### src/rtl/seq_mult_ovf.sv
// Sequential shift-add multiplier with overflow detection, signed or unsigned.
// One iteration per cycle over WIDTH cycles; registered result, flag and completion pulse.
module seq_mult_ovf #(
  parameter int WIDTH  = 32,
  parameter int SIGNED = 1
) (
  input  logic             clock,
  input  logic             reset,
  input  logic             ctrl_MULT,
  input  logic [WIDTH-1:0] data_operandA,
  input  logic [WIDTH-1:0] data_operandB,
  output logic [WIDTH-1:0] data_result,
  output logic             data_exception,
  output logic             data_resultRDY,
  output logic             busy
);

  localparam int CW = $clog2(WIDTH + 1);
  localparam int PW = 2 * WIDTH;

  typedef enum logic [1:0] {IDLE, RUN, DONE} state_t;

  state_t          state;
  logic [CW-1:0]   cnt;
  logic [PW-1:0]   mcand;
  logic [PW-1:0]   prod;
  logic [WIDTH-1:0] mplier;

  logic            a_sign;
  logic            start_ok;
  logic            last;
  logic [PW-1:0]   addend;
  logic [PW-1:0]   prod_next;
  logic            ovf;

  always_comb begin
    a_sign    = (SIGNED != 0) && data_operandA[WIDTH-1];
    start_ok  = ctrl_MULT && (state != RUN);
    last      = (cnt == CW'(WIDTH - 1));
    addend    = mplier[0] ? mcand : '0;
    // The multiplier MSB carries weight -2^(WIDTH-1) in signed mode.
    prod_next = ((SIGNED != 0) && last) ? (prod - addend) : (prod + addend);
    if (SIGNED != 0)
      ovf = !((&prod[PW-1:WIDTH-1]) || !(|prod[PW-1:WIDTH-1]));
    else
      ovf = |prod[PW-1:WIDTH];
  end

  always_ff @(posedge clock) begin
    if (reset) begin
      state          <= IDLE;
      cnt            <= '0;
      mcand          <= '0;
      mplier         <= '0;
      prod           <= '0;
      data_result    <= '0;
      data_exception <= 1'b0;
      data_resultRDY <= 1'b0;
      busy           <= 1'b0;
    end else begin
      data_resultRDY <= 1'b0;
      case (state)
        RUN: begin
          if (cnt == CW'(WIDTH)) begin
            state          <= DONE;
            data_result    <= prod[WIDTH-1:0];
            data_exception <= ovf;
            data_resultRDY <= 1'b1;
            busy           <= 1'b0;
          end else begin
            prod   <= prod_next;
            mcand  <= mcand << 1;
            mplier <= mplier >> 1;
            cnt    <= cnt + CW'(1);
          end
        end
        default: begin
          if (start_ok) begin
            state  <= RUN;
            mcand  <= {{WIDTH{a_sign}}, data_operandA};
            mplier <= data_operandB;
            prod   <= '0;
            cnt    <= '0;
            busy   <= 1'b1;
          end else begin
            state <= IDLE;
          end
        end
      endcase
    end
  end

endmodule
### config.mk
export PLATFORM = asap7
export DESIGN_NAME = seq_mult_ovf
export DESIGN_NICKNAME = d
export VERILOG_FILES = /design/src/rtl/seq_mult_ovf.sv
export SDC_FILE = /design/constraint.sdc
export NUM_CORES = 1
export LEC_CHECK = 0
export ABC_AREA = 1
export BUFFER_PORTS_ARGS = -buffer_cell BUFx2_ASAP7_75t_R
export CORE_ASPECT_RATIO = 1.75
export CORE_MARGIN = 1.2
export CORE_UTILIZATION = 45
export CORNER = WC
export DETAILED_ROUTE_END_ITERATION = 7
export PLACE_DENSITY = 0.61
export RECOVER_POWER = 50
export SLEW_MARGIN = 20
export SYNTH_ARGS = -nofsm -noshare
export SYNTH_HDL_FRONTEND = slang
export SYNTH_SLANG_ARGS = --single-unit
export TNS_END_PERCENT = 1
### constraint.sdc
# times in ps, capacitances in fF
create_clock -name clock -period 920 [get_ports clock]
set_input_delay 92 -clock clock [delete_from_list [all_inputs] [get_ports clock]]
set_output_delay 92 -clock clock [all_outputs]
set_load 2 [all_outputs]
; ---- Word-level counts from Yosys, hierarchy flattened
; Cells that the tools add are included.
[totals]
input_bits = 67
word_cells = 51
regBits = 203
[classes]
muxes = 21
reduce_logical = 11
n_eq_ne = 6
add_sub_neg = 3
n_bitwise = 1
[ops]
columns = cell, n
row1 = 2-to-1 mux 64 bit, 8
row2 = 2-to-1 mux 32 bit, 3
row3 = adder 64 bit, 1
row4 = subtractor 64 bit, 1
row5 = AND reduction 33 bit, 1
row6 = OR reduction 33 bit, 1
row7 = 2-to-1 mux 6 bit, 3
row8 = adder 6 x 1 -> 6 bit (second input constant), 1
row9 = equality test 6 x 5 -> 1 bit (second input constant), 1
row10 = equality test 6 bit (second input constant), 1
row11 = AND reduction 2 bit, 3
row12 = 2-to-1 mux 1 bit, 5
row13 = 2-to-1 mux 2 bit, 2
row14 = inequality test 2 bit (second input constant), 2
row15 = equality test 2 x 1 -> 1 bit (second input constant), 1
row16 = zero test 1 bit, 2
row17 = inequality test 2 x 1 -> 1 bit (second input constant), 1
row18 = nonzero test 2 bit, 1
row19 = OR reduction 2 bit, 1
row20 = logical AND 1 bit, 1
row21 = logical OR 1 bit, 1
row22 = inverter 1 bit, 1

; ---- Longest topological paths before layout
; Gate-level depths: netlist (run 1).
[logic_depth]
word_depth = 5
mapped_depth = 25

; ---- Worst setup path after synthesis (run 1)
; No wires, ideal clock.
[synth_timing]
path_type = reg-to-reg
startpoint = reg mplier[0]
endpoint = reg prod[42]
arrival_ps = 797.7
setup_time_ps = 29.9
path_buffers = 6
stages_incl_launch_ff = 25
required_ps = 890.1
path_slack_ps = 92.4
path_cell_list = DFFHQNx1 BUFx6f BUFx12f BUFx12f BUFx6f BUFx4f BUFx3 NOR2x1 AND2x2 NOR2x1 FAx1 INVx1 NAND3x1 AOI21x1 AOI21x1 OAI21x1 NAND2x1 NAND2x1 AOI21x1 INVx1 NAND2x1 NAND2x1 AOI21x1 NAND2x1 AOI21x1
[synth_via]
elab_chain_len = 5
[synth_lines]
columns = element, line
row1 = from (decl), 27  ; logic [WIDTH-1:0] mplier;
row2 = from (signal assigned), 73  ; mplier <= mplier >> 1;
row3 = from (signal assigned), 81  ; mplier <= data_operandB;
row4 = 2-to-1 mux 64 bit (*), 40  ; addend = mplier[0] ? mcand : '0;
row5 = adder 64 bit / subtractor 64 bit (equally long branches), 42  ; prod_next = ((SIGNED != 0) && last) ? (prod - addend) : (prod + addend);
row6 = 2-to-1 mux 64 bit (*), 42
row7 = 2-to-1 mux 64 bit (*), 64  ; if (cnt == CW'(WIDTH)) begin
row8 = 2-to-1 mux 64 bit (*), 62  ; case (state)
row9 = to (signal assigned), 71  ; prod <= prod_next;
row10 = to (decl), 26  ; logic [PW-1:0] prod;
; Every way passes the cells marked *; elsewhere a longest branch is shown, timed or not. The select of a mux whose other input is x is not followed.
; A chain may end at the register's enable or synchronous reset.

; ---- Worst setup path after layout (run 1)
[layout_timing]
startpoint = reg mplier[0]
endpoint = reg prod[54]
; The elaborated chain is that of the path after synthesis.

==> impl_results.md, run 1 <==
- Status: finished, violations left
- Failing checks: max-slew violations
- Vias in the first global route: 24280
- Wire length of the first global-routing pass: 13780 µm
- I/O Buffers: 101
- CP Capture Type: flop
- Overflow after GRT: 0
- Register area: 59.22 µm²
- Synth Flop Type: DFFHQNx1
- Share of cells above drive strength 1: 27.79%
- Post-layout minimum cycle time: 910.5 ps
- Final TNS setup: 0 ps
- Pwr per Cell Area: 3037 mW/mm²
- I/O Pins: 102
- Delay-heaviest family, CP: simple AND/OR/NAND/NOR gates
- Wl on M2: 2804 µm
- WP buf/inv: 6
- Peak Freq: 1098 MHz
- Crit-path slowest cell: DFFHQNx3
- Post-detail-place hpwl: 7985 µm
- Setup repair after global routing missed its margin: yes
- Worst Max-Slew Pin Slew: 561.0 ps
- Area of the core: 716.2 µm²
- Final hold violations: 0
- # DRC: 0
- Num CTS Buffers: 14
- Later-pin clock latency in the skew report: 122 ps
- CTS tree: built
- Sink Count: 203
- Cell variety after synth: 42
- # fillers: 4003
- Wire length on M3: 5179 µm
- Chip width: 22.71 µm
- Die area: 861.3 µm²
- Area of the multi-input gates: 232.9 µm²
- Final ANT Viol Nets: 0
- Worst VDD drop: 1351 µV
- Clk_skew: 13.07 ps
- Post-synth ARST share: 0%
- Routed len/inst: 2.627 µm
- Area growth from synthesis to layout: 11.94%
- H-tree level count: 1
- Drt first pass iters: 5
- CP Data Required Time: 1014 ps
- Placed Area: 350.3 µm²
- Syn Inst Count: 3000
- Overall Global Routing Usage: 12.96%
- Fin area: 363.5 µm²
- # rows: 131
- Worst setup SP type: flop
- Max_slew headroom: -75.31%
- Yosys reg bits: 203
- Overall power: 1.104 mW
- Yosys top cell by area: DFFHQNx1
- Crit path arrival time: 1004 ps
- Kind of critical path: flop to flop
- Clock tree buffer depth: 3
- Worst setup margin: 9.491 ps
- Worst hold path class: input pin to flop
- Initial drt markers: 354
- Cell seen most often among critical-path stages: AOI21x1
- Max FO, Critical Path: 6
- # setup viols final: 0
- CP peak stage delay: 123 ps
- Clk slew on worst S/H paths: 24 ps
- Fin nets: 3367
- Slew Viols, Final: 183
- Wirelength, routed: 9376 µm
- Synth area leaders: DFFHQNx1, AOI21x1, NAND2x1
- Ant diodes: 0
- Root Driver: BUFx8
- Synth warnings: 1
- Period utilization: 98.97%
- Leakage: 4483 nW
- Routed via count: 26130
- Die Span Y: 37.93 µm
- Worst-path cell chain: BUFx3, BUFx6f, AOI21x1, NOR2x2, NAND2x2, NOR2x2, BUFx2, AND2x2, AOI21x1, NAND2x1, AOI21x1, NOR2x1, NAND2x2, BUFx6f, INVx2, NAND2x2, NOR2x2, NAND2x1, INVx1, NAND3x1, NAND2x1, AOI21x1, NAND2x1, AOI21x1
- Max Cap Viol: 0
- Largest net degree at the start of global routing: 86
- Via/cell ratio: 7.322
- Top sig layer: M7
- Mapped Nets: 3068
- Syn_area_per_cell: 0.1082 µm²
- Synth top area share: 18.23%
- Routability cong.: 0.6374
- Setup slack at placement: -5.136 ps
- Register area share after synthesis: 18.23%
- Post-Syn Area: 324.7 µm²
- WL M4: 632 µm
- Initial core utilization: 45.34%
## state kept, by name, indices dropped and copies added, names as in the netlist
register / cells
data_result: 32
busy: 1
data_resultRDY: 1
state: 2
data_exception: 1
prod: 64
mplier: 32
cnt: 6
mcand: 64
## cells in the final DEF (no fill, tap or decap), types with 39 or more instances in the layout
cell type	synthesis	layout
INVx1	415	410
AO21x1	134	134
AO221x1	39	39
XOR2x2	41	41
NOR2x2	36	47
NAND2x1	419	402
OA211x2	74	74
BUFx2	162	385
OA21x2	42	42
OAI21x1	281	281
DFFHQNx1	203	202
AOI21x1	362	362
AND2x2	110	110
NAND3x1	43	42
NOR2x1	418	407
NAND2x2	45	62
## repair_timing
item | in CTS | in global routing
gates resized for setup | 2 | 43
cloned | 0 | 2
setup buffers | 0 | 53
pin swaps | 1 | 73
endpoints found under the setup margin | 3 | 28
hold buffers | 0 | 0
## area by class of cell
cell class	instances	area share, %
clock buffers	18	1.300
flip-flops and latches	203	16.29
well taps	262	2.102
multi-input cells	2177	64.08
repair buffers	466	10.48
inverters	437	5.399
clock inverters	6	0.3450
## metrics by stage
step           util [%]  hold slack, ps  std cells
6_report          50.75           18.89       3569
5_1_grt           50.75           15.51       3569
4_1_cts           49.77           14.65       3510
3_5_place_dp      48.91           94.70       3486
3_3_place_gp      48.88           94.57       3484
2_1_floorplan         -           102.5       3000
## worst paths after layout
kind	startpoint	to	slack [ps]	cells after the start
hold / removal	reset	cnt[1]	19	2
setup / recovery	mplier[0]	prod[54]	9	24
hold reg to reg	data_result[24]	data_result[24]	95	2
setup reg to reg	mplier[0]	prod[54]	9	24
## synth_stat cells (all sizes together) (42+ instances only)
| library cell | count |
|---|---|
| XOR2 | 43 |
| DFFHQN | 203 |
| NAND2 | 464 |
| AND2 | 116 |
| INV | 437 |
| AOI21 | 362 |
| NAND3 | 45 |
| BUF | 183 |
| OA211 | 74 |
| OAI21 | 281 |
| OA21 | 42 |
| NOR2 | 454 |
| AO21 | 134 |
## power by group
part	leakage [nW]	internal [mW]	switching (mW)
logic	3820	0.261	0.407
registers	548	0.236	0.0225
clock network	113	0.0876	0.0847
total	4480	0.585	0.514
## per-layer routing
| metal | vias to the layer above | track usage (%) |
|---|---|---|
| M1 | 10300 | - |
| M2 | 14260 | 23.60 |
| M3 | 1317 | 29.94 |
| M4 | 249 | 1.931 |
| M5 | 4 | 6.596 |
| M6 | 4 | 0.02191 |
| M7 | - | 0.3462 |
## logic make-up after synthesis
| family | synth area share [%] |
|---|---|
| AOI/OAI and AO/OA | 34.33 |
| and+or+nand+nor | 34.12 |
| adders and majority gates | 0.2649 |
| DFF | 18.23 |
| buffers and inverters | 10.58 |
| xor gates and xnor gates | 2.479 |
Note: power is estimated with default switching activity, not from simulation.
==> run 2, diff against run 1 <==
--- a/config.mk
+++ b/config.mk
@@ -12,7 +12,7 @@
 export CORE_UTILIZATION = 45
 export CORNER = WC
 export DETAILED_ROUTE_END_ITERATION = 7
-export PLACE_DENSITY = 0.61
+export PLACE_DENSITY = 0.62
 export RECOVER_POWER = 50
 export SLEW_MARGIN = 20
 export SYNTH_ARGS = -nofsm -noshare
==> run 2 against run 1 <==
  * Critical endpoint is now prod[60]
  * Die area stayed put
  * Combinational power is 3% higher
  * Sequential power hardly changed
  * Highest routed layer is now M5
  * Total power is 2.1% higher
  * Cell area is 1.0% higher
  * Clock power is 3% higher
  * Via count is 1.4% higher
  * Fmax is 0.56% lower
  * Clock-buffer cell count is 1 lower
  * Utilization is 0.53 points higher
  * The flow still finishes with violations (max-slew violations)
==> impl_results.md, run 2 (same netlist as run 1, synthesis figures left out) <==
- Status: finished, violations left (unchanged)
- Failing checks: max-slew violations (unchanged)
- Die area: 861.3 µm² (unchanged)
- # rows: 131 (unchanged)
- Routability cong.: 0.6375 (was 0.6374)
- Worst Max-Slew Pin Slew: 551.5 ps (was 561.0 ps)
- Peak Freq: 1092 MHz (was 1098 MHz)
- Part of the power in registers: 23.1% (was 23.5%)
- Routed via count: 26500 (was 26130)
- Overflow after GRT: 0 (unchanged)
- Fin area: 367.3 µm² (was 363.5 µm²)
- Post-detail-place hpwl: 8160 µm (was 7985 µm)
- # fillers: 3886 (was 4003)
- Sink Count: 203 (unchanged)
- Final TNS setup: 0 ps (unchanged)
- Max_slew headroom: -72.34% (was -75.31%)
- Die Span Y: 37.93 µm (unchanged)
- Post-layout minimum cycle time: 915.6 ps (was 910.5 ps)
- Final hold violations: 0 (unchanged)
- Combinational group share of total power: 61.1% (was 60.9%)
- CP Launch Point: mplier[0] (unchanged)
- Overall Global Routing Usage: 13.19% (was 12.96%)
- GR peak layer: M3 (unchanged)
- Psw: 527.1 µW (was 514.4 µW)
- Ant diodes: 0 (unchanged)
- # DRC: 0 (unchanged)
- Crit Reg-Reg Endpoint: prod[60] (was prod[54])
- I/O Buffers: 101 (unchanged)
- Wirelength, routed: 9565 µm (was 9376 µm)
- H-tree level count: 1 (unchanged)
- M3 global-route usage: 31.59% (was 29.94%)
- Clk slew on worst S/H paths: 26 ps (was 24 ps)
- CTS tree: built (unchanged)
- Final ANT Viol Nets: 0 (unchanged)
- Vias in the first global route: 24940 (was 24280)
- Kind of critical path: flop to flop (unchanged)
- Worst VDD drop: 1370 µV (was 1351 µV)
- Max Cap Viol: 0 (unchanged)
- Area growth from synthesis to layout: 13.11% (was 11.94%)
- Later-pin clock latency in the skew report: 128 ps (was 122 ps)
- Initial core utilization: 45.34% (unchanged)
- Worst setup path end: prod[60] (was prod[54])
- Most common cell after layout, fill and taps aside: BUFx2 (was INVx1)
- Sw Ratio: 46.79% (was 46.61%)
- Worst reg2reg startpoint: mplier[0] (unchanged)
- Largest net degree at the start of global routing: 80 (was 86)
- Placed Area: 357.5 µm² (was 350.3 µm²)
- Clock tree buffer depth: 3 (unchanged)
- Most frequent cells in the layout: BUFx2, INVx1, NOR2x1 (was INVx1, NOR2x1, NAND2x1)
- Area of the core: 716.2 µm² (unchanged)
- Leading registers by flop count: mcand x64, prod x64 (unchanged)
- # setup viols final: 0 (unchanged)
- M4 usage: 1.714% (was 1.931%)
- Share of cells above drive strength 1: 28.93% (was 27.79%)
- Final Non-Filler Cells: 3629 (was 3569)
- Slew Viols, Final: 216 (was 183)
- Initial drt markers: 433 (was 354)
- Cts hold-fix bufs: 0 (unchanged)
- CP Capture Type: flop (unchanged)
- I/O Pins: 102 (unchanged)
- Grt M2 use: 23.25% (was 23.60%)
- Wire length of the first global-routing pass: 14000 µm (was 13780 µm)
- R2R cell count: 23 (was 24)
- Drt first pass iters: 5 (unchanged)
- Pwr per Cell Area: 3067 mW/mm² (was 3037 mW/mm²)
- Chip width: 22.71 µm (unchanged)
- Via/cell ratio: 7.301 (was 7.322)
- R2R setup slack: 4 ps (was 9 ps)
- Clock Power Share: 15.8% (was 15.6%)
- Root Driver: BUFx8 (unchanged)
- Setup repair after global routing missed its margin: yes (unchanged)
- Leakage: 4589 nW (was 4483 nW)
- Clk_skew: 16.15 ps (was 13.07 ps)
- Routed len/inst: 2.636 µm (was 2.627 µm)
- Max FO, Critical Path: 29 (was 6)
- Fin nets: 3428 (was 3367)
- Hold Path Stages: 3 (was 2)
- Cell internal pwr: 594.9 µW (was 584.9 µW)
- Placed Cells: 3584 (was 3486)
- Worst hold path class: input pin to flop (unchanged)
- Num CTS Buffers: 14 (unchanged)
- Worst setup SP type: flop (unchanged)
- Period utilization: 99.52% (was 98.97%)
- Crit path arrival time: 1015 ps (was 1004 ps)
- CP Data Required Time: 1020 ps (was 1014 ps)
run 2: changes by cell type in the layout (fill, tap and decap cells not counted), moves of 2 or more:
cell       previous run  this run
BUFx3                38        56
NAND2x1             402       405
NAND2x2              62        59
BUFx12f               3         1
BUFx2               385       434
CKINVDCx8             2         0
BUFx6f               34        31
run 2: worst max-delay path: stages (launching register included):
cell	delay, ps
DFFHQNx3	121
BUFx6f	42
BUFx6f	45
NOR2x1	60
INVx1	50
NAND2x1	31
NOR2x1	31
NAND2x1	30
NOR2x1	28
INVx1	24
OAI21x1	25
NOR2x1	38
OAI21x1	22
NAND2x1	49
NAND2x1	34
NOR2x1	25
NAND2x1	25
NOR2x1	29
NAND2x1	20
NOR2x1	36
NOR2x1	31
AOI21x1	25
NAND2x1	21
AOI21x1	19
run 2: final cells by class:
cell class	count	area, µm²	share of cell area, %
multi-input cells	2177	232.7	63.36
repair buffers	527	41.90	11.41
inverters	437	19.64	5.347
well taps	262	7.640	2.080
clock inverters	6	1.589	0.4327
flip-flops and latches	203	59.22	16.13
clock buffers	17	4.578	1.247
run 2: worst min path at each step:
stage | from | endpoint | slack (ps)
final | data_operandB[31] | mplier[31] | 24
after global routing | data_operandA[0] | mcand[0] | 16
after CTS | data_operandB[31] | mplier[31] | 18
after detailed placement | data_result[6] | data_result[6] | 95
after global placement | data_result[13] | data_result[13] | 95
after floorplan | prod[1] | prod[1] | 102
run 2: layer usage:
metal  vias up  routed length [µm]
M1       10420                   -
M2       14530                2786
M3        1325                5401
M4         226                 636
M5           0                 741
M6           0                   0
M7           -                   0
run 2: timing repair:
| action | CTS | global route |
|---|---|---|
| pin swaps | 0 | 28 |
| endpoints found under the setup margin | 8 | 29 |
| gates resized for setup | 0 | 34 |
| hold endpoints to repair | 0 | 0 |
| setup buffers | 3 | 20 |
run 2: power groups by stage:
stage | registers [mW] | logic (mW) | clock network (mW)
4_1_cts | 0.260 | 0.672 | 0.179
2_1_floorplan | 0.262 | 0.515 | 0
6_report | 0.260 | 0.689 | 0.178
3_5_place_dp | 0.267 | 0.670 | 0
5_1_grt | 0.261 | 0.716 | 0.186
3_3_place_gp | 0.267 | 0.664 | 0
run 2: per-stage QoR:
stage,worst slack [ps],hold WS (ps),utilization (%),total power [mW]
floorplan,92.45,102.5,-,0.7773
detailed placement,-18.49,94.64,49.91,0.9370
CTS,-0.2401,18.05,50.81,1.111
finish,4.385,24.08,51.28,1.127
global placement,-7.835,94.70,49.88,0.9304
global route,-8.290,15.67,51.28,1.163
